--- src/rtl/cmb_ctrl_pkg.sv ---
// Shared types and helpers for the CMB control LED front end.
// Holds the rate switch encodings, debounce states and divider sizing.
package cmb_ctrl_pkg;

    typedef enum logic [1:0] {
        RATE_1HZ = 2'b00,
        RATE_2HZ = 2'b01,
        RATE_4HZ = 2'b10,
        RATE_8HZ = 2'b11
    } rate_e;

    typedef enum logic {
        DB_RELEASED = 1'b0,
        DB_PRESSED  = 1'b1
    } db_state_e;

    localparam int unsigned CLK_HZ_DEFAULT = 50_000_000;

    // Width of a counter that must hold 0..clk_hz-1 (the 1 Hz period).
    function automatic int unsigned div_width(input int unsigned clk_hz);
        return $clog2(clk_hz);
    endfunction

endpackage

--- src/rtl/btn_debounce.sv ---
// Two-flop synchronizer plus a two-state debounce FSM for one raw button.
// The level flips only after DB_CYCLES consecutive synchronized samples disagree with it.
module btn_debounce
    import cmb_ctrl_pkg::*;
#(
    parameter int unsigned DB_CYCLES = 500_000
) (
    input  logic clk,
    input  logic rst_n,
    input  logic btn_raw,
    output logic btn_level
);

    localparam int unsigned CNT_W = (DB_CYCLES > 2) ? $clog2(DB_CYCLES) : 1;
    localparam logic [CNT_W-1:0] CNT_LAST = CNT_W'(DB_CYCLES - 1);

    logic            sync1_q, sync1_d;
    logic            sync2_q, sync2_d;
    db_state_e       state_q, state_d;
    logic [CNT_W-1:0] cnt_q, cnt_d;
    logic            btn_s;
    logic            state_lvl;

    assign btn_s     = sync2_q;
    assign state_lvl = (state_q == DB_PRESSED);

    always_comb begin
        sync1_d = btn_raw;
        sync2_d = sync1_q;
        state_d = state_q;
        cnt_d   = cnt_q;
        if (btn_s == state_lvl) begin
            cnt_d = '0;
        end else if (cnt_q == CNT_LAST) begin
            // Disagreement has lasted the full window: accept the new level.
            state_d = (state_q == DB_PRESSED) ? DB_RELEASED : DB_PRESSED;
            cnt_d   = '0;
        end else begin
            cnt_d = cnt_q + CNT_W'(1);
        end
    end

    always_ff @(posedge clk or negedge rst_n) begin
        if (!rst_n) begin
            sync1_q <= 1'b0;
            sync2_q <= 1'b0;
            state_q <= DB_RELEASED;
            cnt_q   <= '0;
        end else begin
            sync1_q <= sync1_d;
            sync2_q <= sync2_d;
            state_q <= state_d;
            cnt_q   <= cnt_d;
        end
    end

    // The state flop itself is the clean output level.
    assign btn_level = (state_q == DB_PRESSED);

endmodule

--- src/rtl/hertz_tick_gen.sv ---
// Switch-selectable 1/2/4/8 Hz tick generator with debounced init hold.
// hertz_tick and sys_init_ctrl feed the LED counter directly on clk50.
module hertz_tick_gen
    import cmb_ctrl_pkg::*;
#(
    parameter int unsigned CLK_HZ      = CLK_HZ_DEFAULT,
    parameter int unsigned DEBOUNCE_MS = 10
) (
    input  logic       clk50,
    input  logic       rst_n,
    input  logic       init_btn,
    input  logic [1:0] rate_sel,
    output logic       hertz_tick,
    output logic       sys_init_ctrl
);

    localparam longint DB_CYCLES_L = (longint'(CLK_HZ) * longint'(DEBOUNCE_MS)) / 1000;
    localparam int unsigned DB_CYCLES = 32'(DB_CYCLES_L);
    localparam int unsigned DIV_W = div_width(CLK_HZ);

    rate_e            rate_q, rate_d;
    logic [DIV_W-1:0] div_cnt_q, div_cnt_d;
    logic             tick_q, tick_d;
    rate_e            rate_in;

    // Terminal count for a rate: period CLK_HZ >> rate, counted 0..P-1.
    function automatic logic [DIV_W-1:0] last_cnt(input rate_e r);
        return DIV_W'((CLK_HZ >> r) - 1);
    endfunction

    btn_debounce #(
        .DB_CYCLES (DB_CYCLES)
    ) u_init_db (
        .clk       (clk50),
        .rst_n     (rst_n),
        .btn_raw   (init_btn),
        .btn_level (sys_init_ctrl)
    );

    assign rate_in = rate_e'(rate_sel);

    always_comb begin
        rate_d    = rate_in;
        div_cnt_d = div_cnt_q + DIV_W'(1);
        tick_d    = 1'b0;
        if (sys_init_ctrl) begin
            // Init hold wins over a rate change; rate_q still tracks the switches.
            div_cnt_d = '0;
        end else if (rate_in != rate_q) begin
            // Restart the period so a switch change can never shorten a tick.
            div_cnt_d = '0;
        end else if (div_cnt_q == last_cnt(rate_q)) begin
            div_cnt_d = '0;
            tick_d    = 1'b1;
        end
    end

    always_ff @(posedge clk50 or negedge rst_n) begin
        if (!rst_n) begin
            rate_q    <= RATE_1HZ;
            div_cnt_q <= '0;
            tick_q    <= 1'b0;
        end else begin
            rate_q    <= rate_d;
            div_cnt_q <= div_cnt_d;
            tick_q    <= tick_d;
        end
    end

    assign hertz_tick = tick_q;

endmodule

--- config.mk ---
export PLATFORM = ihp-sg13g2
export DESIGN_NAME = hertz_tick_gen
export DESIGN_NICKNAME = d
export VERILOG_FILES = /design/src/rtl/cmb_ctrl_pkg.sv /design/src/rtl/btn_debounce.sv /design/src/rtl/hertz_tick_gen.sv
export SDC_FILE = /design/constraint.sdc
export NUM_CORES = 1
export LEC_CHECK = 0
export BUFFER_PORTS_ARGS = -buffer_cell sg13g2_buf_2
export CORE_ASPECT_RATIO = 0.9
export CORE_UTILIZATION = 35
export DETAILED_ROUTE_END_ITERATION = 7
export GPL_TIMING_DRIVEN = 0
export PLACE_DENSITY = 0.53
export SLEW_MARGIN = 20
export SYNTH_ARGS = -nofsm -noshare
export SYNTH_HDL_FRONTEND = slang
export SYNTH_HIERARCHICAL = 1
export SYNTH_SLANG_ARGS = --single-unit
--- constraint.sdc ---
create_clock -name clk50 -period 1.55 [get_ports clk50]
set_clock_uncertainty 0.15 [all_clocks]
set_input_delay 0.2325 -clock clk50 [delete_from_list [all_inputs] [get_ports clk50]]
set_output_delay 0.2325 -clock clk50 [all_outputs]
set_load 0.01 [all_outputs]
Word level (Yosys, flattened, before mapping)

Cells that the tools add are included.

Bits in registers: 51
Bits of input ports: 5
Output and inout port bits: 2
Word-level logic and storage cells: 26

$add $sub $neg: 3
Equal/unequal tests: 4
Shifts and indexed selects: 1
Muxes and demuxes: 9
Bitwise logic cells: 1
Reductions and logical operators: 1

Operator list:

| kind                    | count |
|---|---|
| $mux W26                | 3 |
| $mux W19                | 2 |
| $add A26 B1 Y26 const B | 1 |
| $eq A26 B26 Y1          | 1 |
| $shr A26 B2 Y26 const A | 1 |
| $sub A26 B1 Y26 const B | 1 |
| $add A19 B1 Y19 const B | 1 |
| $eq A19 B19 Y1 const B  | 1 |
| $mux W1                 | 4 |
| $ne A2 B2 Y1            | 1 |
| $reduce_and A2 Y1       | 1 |
| $eq A1 B1 Y1            | 1 |
| $not A1 Y1              | 1 |

Longest topological paths before layout

Gate-level depths: netlist (run 1).

Word-level depth: 6
Mapped depth: 8
Depth with buffers taken out: 5

Modules after synthesis

Netlist (run 1), hierarchy kept.

Modules (own cells, without submodules):

| module         | instances | cells each | area an instance (um^2) | seq. area each (um^2) |
|---|---|---|---|---|
| hertz_tick_gen | 1         | 166        | 2848.5                  | 1420.7 |
| btn_debounce   | 1         | 105        | 1925.1                  | 1077.8 |

Worst setup path after synthesis (run 1)

No wires, ideal clock.

Kind: flip-flop to flip-flop
From: reg div_cnt_q[0]
To: reg div_cnt_q[20]
Setup time: 0.127 ns
Arrival: 1.075 ns
Required time: 1.273 ns
Slack: 0.198 ns
Cell stages (with the launch flop): 7
Buffers on the path: 1
Clock period less this slack: 1.352 ns
Cells stage by stage: dfrbpq_1 -> nand4_1 -> buf_4 -> nor4_2 -> nand4_1 -> xor2_1 -> nor3_2

Longest elaborated chain between the ends: 4
Elaborated cells on any way between the ends: 5
Those cells by class: add/sub (1); eq/ne (1); mux (3)

Ends and longest elaborated chain:

| item                                              | line                                       | text |
|---|---|---|
| from (decl)                                       | hertz_tick_gen.sv:22                       | `logic [DIV_W-1:0] div_cnt_q, div_cnt_d;` |
| from (signal assigned)                            | hertz_tick_gen.sv:65                       | `div_cnt_q <= div_cnt_d;` |
| $add A26 B1 Y26 or $eq A26 B26 Y1 (tied branches) | hertz_tick_gen.sv:44, hertz_tick_gen.sv:52 |  |
| $mux W26 *                                        | hertz_tick_gen.sv:52                       | `end else if (div_cnt_q == last_cnt(rate_q)) begin` |
| $mux W26 *                                        | hertz_tick_gen.sv:49                       | `end else if (rate_in != rate_q) begin` |
| $mux W26 *                                        | hertz_tick_gen.sv:46                       | `if (sys_init_ctrl) begin` |
| via div_cnt_d[20]                                 | hertz_tick_gen.sv:22                       |  |

The timed path passes the listed nets; every way through them passes the cells marked *.
A chain may end at the register's enable or synchronous reset.

Worst setup path in the final report (run 1)

From: reg div_cnt_q[17]
To: reg div_cnt_q[10]

Longest elaborated chain between the ends: 4

Ends and longest elaborated chain:

| item              | line |
|---|---|
| $eq A26 B26 Y1    | hertz_tick_gen.sv:52 |
| $mux W26          | hertz_tick_gen.sv:52 |
| $mux W26          | hertz_tick_gen.sv:49 |
| $mux W26          | hertz_tick_gen.sv:46 |
| via div_cnt_d[10] | hertz_tick_gen.sv:22 |

The timed path passes the listed nets, and every way through them passes these cells.

==> flow_metrics.env, run 1 <==
export IMPL_cts_made_buffers=9
export IMPL_yosys_area_top_type="dfrbpq_1"
export IMPL_startpoint="div_cnt_q[17]"
export IMPL_r2r_start="div_cnt_q[17]"
export IMPL_dieHeight_microns=146
export IMPL_vias=1997
export IMPL_rr_endpoint="div_cnt_q[10]"
export IMPL_tightest_slew_ns=0.362
export IMPL_grtUsageTotal_pct=4.70
export IMPL_synthTopCellsByArea="dfrbpq_1, xnor2_1, nor2_1"
export IMPL_highest_layer="Metal5"
export IMPL_io_pins=7
export IMPL_dr_pass1_iters=6
export IMPL_seq_area_sq_um=2510
export IMPL_arrival_ns=1.41
export IMPL_layout_drive_gt1_share_pct=11.9
export IMPL_first_iter_violations=103
export IMPL_status="finished, final reports clean"
export IMPL_drt_metal2_wl_microns=3660
export IMPL_grt_pass1_vias=2116
export IMPL_layout_nets=314
export IMPL_grt_max_degree=9
export IMPL_cts_tree="built"
export IMPL_synth_comb_area_leader="simple AND/OR/NAND/NOR gates"
export IMPL_internal_power_mw=2.03
export IMPL_synth_seq_cells=51
export IMPL_place_hpwl_microns=5630
export IMPL_synth_compound_area_share_pct=2.16
export IMPL_avgSynthCellArea_sq_um=17.6
export IMPL_drv_slew=0
export IMPL_placed_area_sq_um=4950
export IMPL_p_sw_share_pct=14.9
export IMPL_setup_violations=0
export IMPL_ys_flop_type="dfrbpq_1"
export IMPL_clk_pin_slew_ns=0.05
export IMPL_die_area_sq_um=23100
export IMPL_fin_ws_ns=0.103
export IMPL_cts_sinks=51
export IMPL_layout_min_cycle_time_ns=1.45
export IMPL_powerDensity_nw_per_um2=456
export IMPL_p_sw_mw=0.355
export IMPL_hp_start="u_init_db/sync1_q"
export IMPL_r2r_setup_slack_ns=0.10
export IMPL_path_class="reg2reg"
export IMPL_drt_drc_violations_left=0
export IMPL_metal3_length_microns=3910
export IMPL_hold_violations=0
export IMPL_via_per_inst=6.40
export IMPL_hp_class="reg2reg"
export IMPL_peakVddDrop_mv=3.00
export IMPL_synth_cells_most_frequent="dfrbpq_1, nor2_1, xnor2_1"
export IMPL_diodes=0
export IMPL_grt_first_pass_wirelength_microns=12500
export IMPL_wl_per_cell_microns=24.5
export IMPL_final_area_sq_um=5250
export IMPL_netlist_instances=271
export IMPL_crit_fanout=8
export IMPL_clk_latency_ns=0.23
export IMPL_netlist_area_leader_share_pct=52.3
export IMPL_max_freq_ghz=0.691
export IMPL_utilization_pct=40.5
export IMPL_required_ns=1.51
export IMPL_post_place_ws_ns=-0.137
export IMPL_tapcell_inserted=0
export IMPL_worst_hold_slack_ns=0.0504
export IMPL_htree_levels=3
export IMPL_drv_cap=0
export IMPL_gp_congestion=0.465
export IMPL_finalCritPeriodShare_pct=93.4
export IMPL_dieWidth_microns=158
export IMPL_reg2reg_depth=10
export IMPL_yosys_area_share_simple_pct=28.5
export IMPL_start_kind="flip-flop"
export IMPL_fillers=814
export IMPL_synth_xor_area_share_pct=13.1
export IMPL_numPortBuffers=6
export IMPL_route_metal4_wl_microns=71
export IMPL_crit_path_end_kind="flip-flop"
export IMPL_core_area_sq_um=13000
export IMPL_rows=28
export IMPL_cts_root_buf="buf_4"
export IMPL_multi_input_area_sq_um=2150
export IMPL_synth_seq_area_share_pct=52.3
export IMPL_gr_total_overflow=0
export IMPL_syn_area_sq_um=4770
export IMPL_relSlewSlack_pct=85.6
export IMPL_cp_endpoint="div_cnt_q[10]"
export IMPL_synth_cell_types=28
export IMPL_synth_most_common_cell="dfrbpq_1"
export IMPL_yosysWarnings=4
export IMPL_clockPowerShare_pct=21.8
export IMPL_pwr_share_seq_pct=75.2
export IMPL_clk_path_buf_depth=2
export IMPL_syn_num_nets=276
export IMPL_finalPower_mw=2.39
export IMPL_antenna_found_initial=0
export IMPL_synth_area_mux_share_pct=0.760
export IMPL_antenna_left=0
export IMPL_combPwrFrac_pct=3.0
export IMPL_whs_path_depth=0
export IMPL_start_util_pct=36.8
export IMPL_p_leak_nw=496
export IMPL_syn_to_final_growth_pct=9.92
export IMPL_wl_microns=7650
export IMPL_drv_fanout=0
cells in the final DEF, fill, tap and decap left out:
master,n
nand4_1,19
inv_1,15
nor3_1,25
nor2b_1,9
o21ai_1,6
and2_1,3
dfrbpq_2,4
a22oi_1,2
nand3b_1,2
mux2_1,2
or4_1,4
buf_4,12
nand2b_1,2
buf_8,2
dlygate4sd3_1,3
nor2_1,34
nor3_2,4
buf_2,11
xnor2_1,28
nor4_1,6
dfrbpq_1,47
and4_1,2
and3_1,2
nor4_2,3
nand3_1,16
nand2_1,10
a21oi_1,3
or4_2,1
xor2_1,15
or3_1,1
buf_1,19
per-layer routing:
metal | up-vias | global-route usage [%]
Metal1 | 1064 | -
Metal2 | 907 | 10.2
Metal3 | 24 | 8.67
Metal4 | 2 | 0
Metal5 | - | 0
power groups by stage:
| stage | combinational [mW] | sequential, mW | clock [mW] |
|---|---|---|---|
| 2_1_floorplan | 0.0275 | 1.82 | 0 |
| 3_3_place_gp | 0.0564 | 1.82 | 0 |
| 5_1_grt | 0.0820 | 1.80 | 0.580 |
| 4_1_cts | 0.0732 | 1.80 | 0.535 |
| 6_report | 0.0726 | 1.80 | 0.520 |
| 3_5_place_dp | 0.0680 | 1.82 | 0 |
flip-flops by register name, summed over array words and instances (netlist names):
signal	flops
u_init_db/cnt_q	19
hertz_tick	1
u_init_db/sync1_q	1
u_init_db/btn_level	1
rate_q	2
u_init_db/btn_s	1
div_cnt_q	26
worst max-delay path, stage by stage, from the launching register on:
cell	delay, ns
dfrbpq_1	0.17
buf_2	0.09
buf_4	0.10
a21oi_1	0.07
nand4_1	0.12
nor3_2	0.10
and4_1	0.18
buf_1	0.09
buf_2	0.09
buf_4	0.12
nor3_1	0.05
cell families (layout without fill, tap and decap cells):
logic type             after synthesis  in the layout
AND/OR/NAND/NOR                    143            143
multiplexers                         2              2
flip-flops                          51             51
XOR/XNOR                            43             43
buffers and inverters               21             62
AO/OA/AOI/OAI                       11             11
per-stage QoR:
stage	setup TNS [ns]	std cells
finish	0	312
detailed placement	-1.90	294
CTS	0	312
floorplan	0	271
global route	-0.00445	312
global placement	-0.00557	277
area by class of cell:
type / count / area share [%]
clock inverters: 5 / 0.519
inverters: 10 / 1.04
multi-input cells: 199 / 41.0
clock buffers: 9 / 2.49
flip-flops and latches: 51 / 47.8
plain buffers: 11 / 1.80
repair buffers: 27 / 5.39
timing repair:
action / CTS / global route
hold buffers: 3 / 0
cloned: 0 / 0
endpoints found under the setup margin: 17 / 17
pin swaps: 1 / 1
resized for setup: 5 / 10
setup buffers: 1 / 0
hold endpoints to repair: 3 / 0
how the worst min path moves through the flow:
stage / end / slack, ns
2_1_floorplan: u_init_db/btn_s / 0.03
6_report: u_init_db/btn_s / 0.05
3_3_place_gp: u_init_db/btn_s / 0.04
5_1_grt: u_init_db/btn_s / 0.06
4_1_cts: u_init_db/btn_s / 0.05
3_5_place_dp: u_init_db/btn_s / 0.04
(Power assumes the default switching activity.)
==> run 2, diff against run 1 <==
--- a/config.mk
+++ b/config.mk
@@ -6,11 +6,13 @@
 export NUM_CORES = 1
 export LEC_CHECK = 0
 export BUFFER_PORTS_ARGS = -buffer_cell sg13g2_buf_2
+export CELL_PAD_IN_SITES_DETAIL_PLACEMENT = 2
+export CELL_PAD_IN_SITES_GLOBAL_PLACEMENT = 2
 export CORE_ASPECT_RATIO = 0.9
 export CORE_UTILIZATION = 35
 export DETAILED_ROUTE_END_ITERATION = 7
 export GPL_TIMING_DRIVEN = 0
-export PLACE_DENSITY = 0.53
+export PLACE_DENSITY = 0.7
 export SLEW_MARGIN = 20
 export SYNTH_ARGS = -nofsm -noshare
 export SYNTH_HDL_FRONTEND = slang
==> run 2 against run 1 <==
- via count rose by 1.5%
- hold slack barely moved
- sequential power barely moved
- global-route usage rose by 1.0 points
- non-clock buffer count rose by 3
- die area did not move
- count of clock-buffer cells in the layout did not move
- cell area rose by 0.80%
- total power rose by 0.61%
- critical path depth did not move
- cell count rose by 0.96%
- sequential share of layout area fell by 0.45 points
- critical endpoint is now div_cnt_q[17]
- largest power group unchanged
==> flow_metrics.env, run 2 (synthesis gave the netlist of run 1 again) <==
export IMPL_crit_fanout=8
export IMPL_crit_chain="buf_2 > buf_4 > a21oi_1 > nand4_1 > nor3_2 > and4_1 > buf_1 > buf_2 > buf_8 > nor3_1"
export IMPL_status="finished, final reports clean"
export IMPL_grt_max_degree=9
export IMPL_gr_total_overflow=0
export IMPL_multi_input_area_sq_um=2160
export IMPL_slowest_delay_ns=0.17
export IMPL_hold_end="u_init_db/btn_s"
export IMPL_clk_path_buf_depth=2
export IMPL_crit_path_end_kind="flip-flop"
export IMPL_place_hpwl_microns=6610
export IMPL_arrival_ns=1.47
export IMPL_powerDensity_nw_per_um2=455
export IMPL_cts_root_buf="buf_4"
export IMPL_r2r_start="div_cnt_q[17]"
export IMPL_final_common_cell="dfrbpq_1"
export IMPL_drv_fanout=0
export IMPL_diodes=0
export IMPL_regMostFlops="div_cnt_q"
export IMPL_tapcell_inserted=0
export IMPL_p_leak_nw=490
export IMPL_max_freq_ghz=0.669
export IMPL_cpMostUsedCell="buf_2"
export IMPL_finalCritPeriodShare_pct=96.4
export IMPL_whs_path_depth=0
export IMPL_slowest_stage="dfrbpq_1"
export IMPL_die_area_sq_um=23100
export IMPL_vias=2027
export IMPL_htree_levels=3
export IMPL_peakVddDrop_mv=3.02
export IMPL_path_class="reg2reg"
export IMPL_via_per_inst=6.43
export IMPL_drv_slew=0
export IMPL_seq_area_sq_um=2500
export IMPL_setup_violations=0
export IMPL_drt_drc_violations_left=0
export IMPL_gp_congestion=0.436
export IMPL_clk_pin_slew_ns=0.05
export IMPL_largest_reg_flops=26
export IMPL_placed_area_sq_um=4950
export IMPL_required_ns=1.53
export IMPL_rows=28
export IMPL_cts_tree="built"
export IMPL_rr_endpoint="div_cnt_q[17]"
export IMPL_wl_per_cell_microns=28.8
export IMPL_layout_min_cycle_time_ns=1.49
export IMPL_antenna_left=0
export IMPL_io_pins=7
export IMPL_grtUsageTotal_pct=5.71
export IMPL_layoutNonFillerInstCount=315
export IMPL_dieHeight_microns=146
export IMPL_rsz0062_at_grt="yes"
export IMPL_clk_latency_ns=0.24
export IMPL_antenna_found_initial=0
export IMPL_utilization_pct=40.8
export IMPL_dr_pass1_iters=4
export IMPL_wl_microns=9070
export IMPL_worst_hold_slack_ns=0.0507
export IMPL_cts_sinks=51
export IMPL_numPortBuffers=6
export IMPL_hp_class="reg2reg"
export IMPL_drv_cap=0
export IMPL_core_area_sq_um=13000
export IMPL_grt_first_pass_wirelength_microns=14900
export IMPL_hold_violations=0
export IMPL_syn_to_final_growth_pct=10.8
export IMPL_layout_nets=317
export IMPL_grt_pass1_vias=2244
export IMPL_r2r_setup_slack_ns=0.06
export IMPL_layout_drive_gt1_share_pct=12.1
export IMPL_relSlewSlack_pct=85.0
export IMPL_start_kind="flip-flop"
export IMPL_start_util_pct=36.8
export IMPL_crit_buf_inv=5
export IMPL_tightest_slew_ns=0.376
export IMPL_dp_cells=294
export IMPL_dieWidth_microns=158
export IMPL_final_cell_mix="dfrbpq_1, nor2_1, xnor2_1"
export IMPL_final_area_sq_um=5290
export IMPL_first_iter_violations=101
export IMPL_reg_top3="div_cnt_q (26), u_init_db/cnt_q (19), rate_q (2)"
export IMPL_cp_top_family="simple AND/OR/NAND/NOR gates"
export IMPL_reg2reg_depth=10
export IMPL_hp_start="u_init_db/sync1_q"
export IMPL_cts_made_buffers=9
export IMPL_fillers=864
[run 2: final cells by class]
type,count,share of cell area [%]
multi-input combinational,199,40.9
clock inverter,5,0.515
timing repair buffer,30,6.00
sequential,51,47.3
clock buffer,9,2.47
buffer,11,1.78
inverter,10,1.03
[run 2: routing by layer]
layer,vias up,part of all wire [%],global-route usage [%],wire length [microns]
Metal5,-,0,0,0
Metal3,10,40,8.43,3620
Metal4,0,0.63,0,57
Metal2,944,59,15.0,5390
Metal1,1073,-,-,-
[run 2: worst max-delay path by stage]
stage / slack (ns) / start / cells past startpoint / end
5_1_grt: -0.03 / div_cnt_q[4] / 7 / div_cnt_q[20]
3_3_place_gp: -0.06 / div_cnt_q[0] / 6 / div_cnt_q[20]
3_5_place_dp: -0.18 / div_cnt_q[17] / 10 / div_cnt_q[19]
2_1_floorplan: 0.20 / div_cnt_q[0] / 6 / div_cnt_q[20]
6_report: 0.06 / div_cnt_q[17] / 10 / div_cnt_q[17]
4_1_cts: 0.009 / div_cnt_q[0] / 6 / div_cnt_q[25]
[run 2: what timing repair did]
action	CTS	global route
endpoints found under the hold margin	3	0
pin swaps	2	3
hold buffers	3	0
setup buffers	1	3
resized for setup	9	8
endpoints found under the setup margin	17	23
[run 2: power breakdown]
part	switching, mW	total, mW	internal [mW]
combinational	0.0514	0.0769	0.0255
clock	0.305	0.530	0.224
sequential	0.0125	1.80	1.79
total	0.369	2.40	2.04
[run 2: metrics by stage]
step | setup TNS [ns] | worst slack [ns] | power (mW)
floorplan | 0 | 0.198 | 1.85
global placement | -0.177 | -0.0565 | 1.88
detailed placement | -2.73 | -0.181 | 1.90
finish | 0 | 0.0554 | 2.40
CTS | 0 | 0.00920 | 2.42
global route | -0.0805 | -0.0268 | 2.49
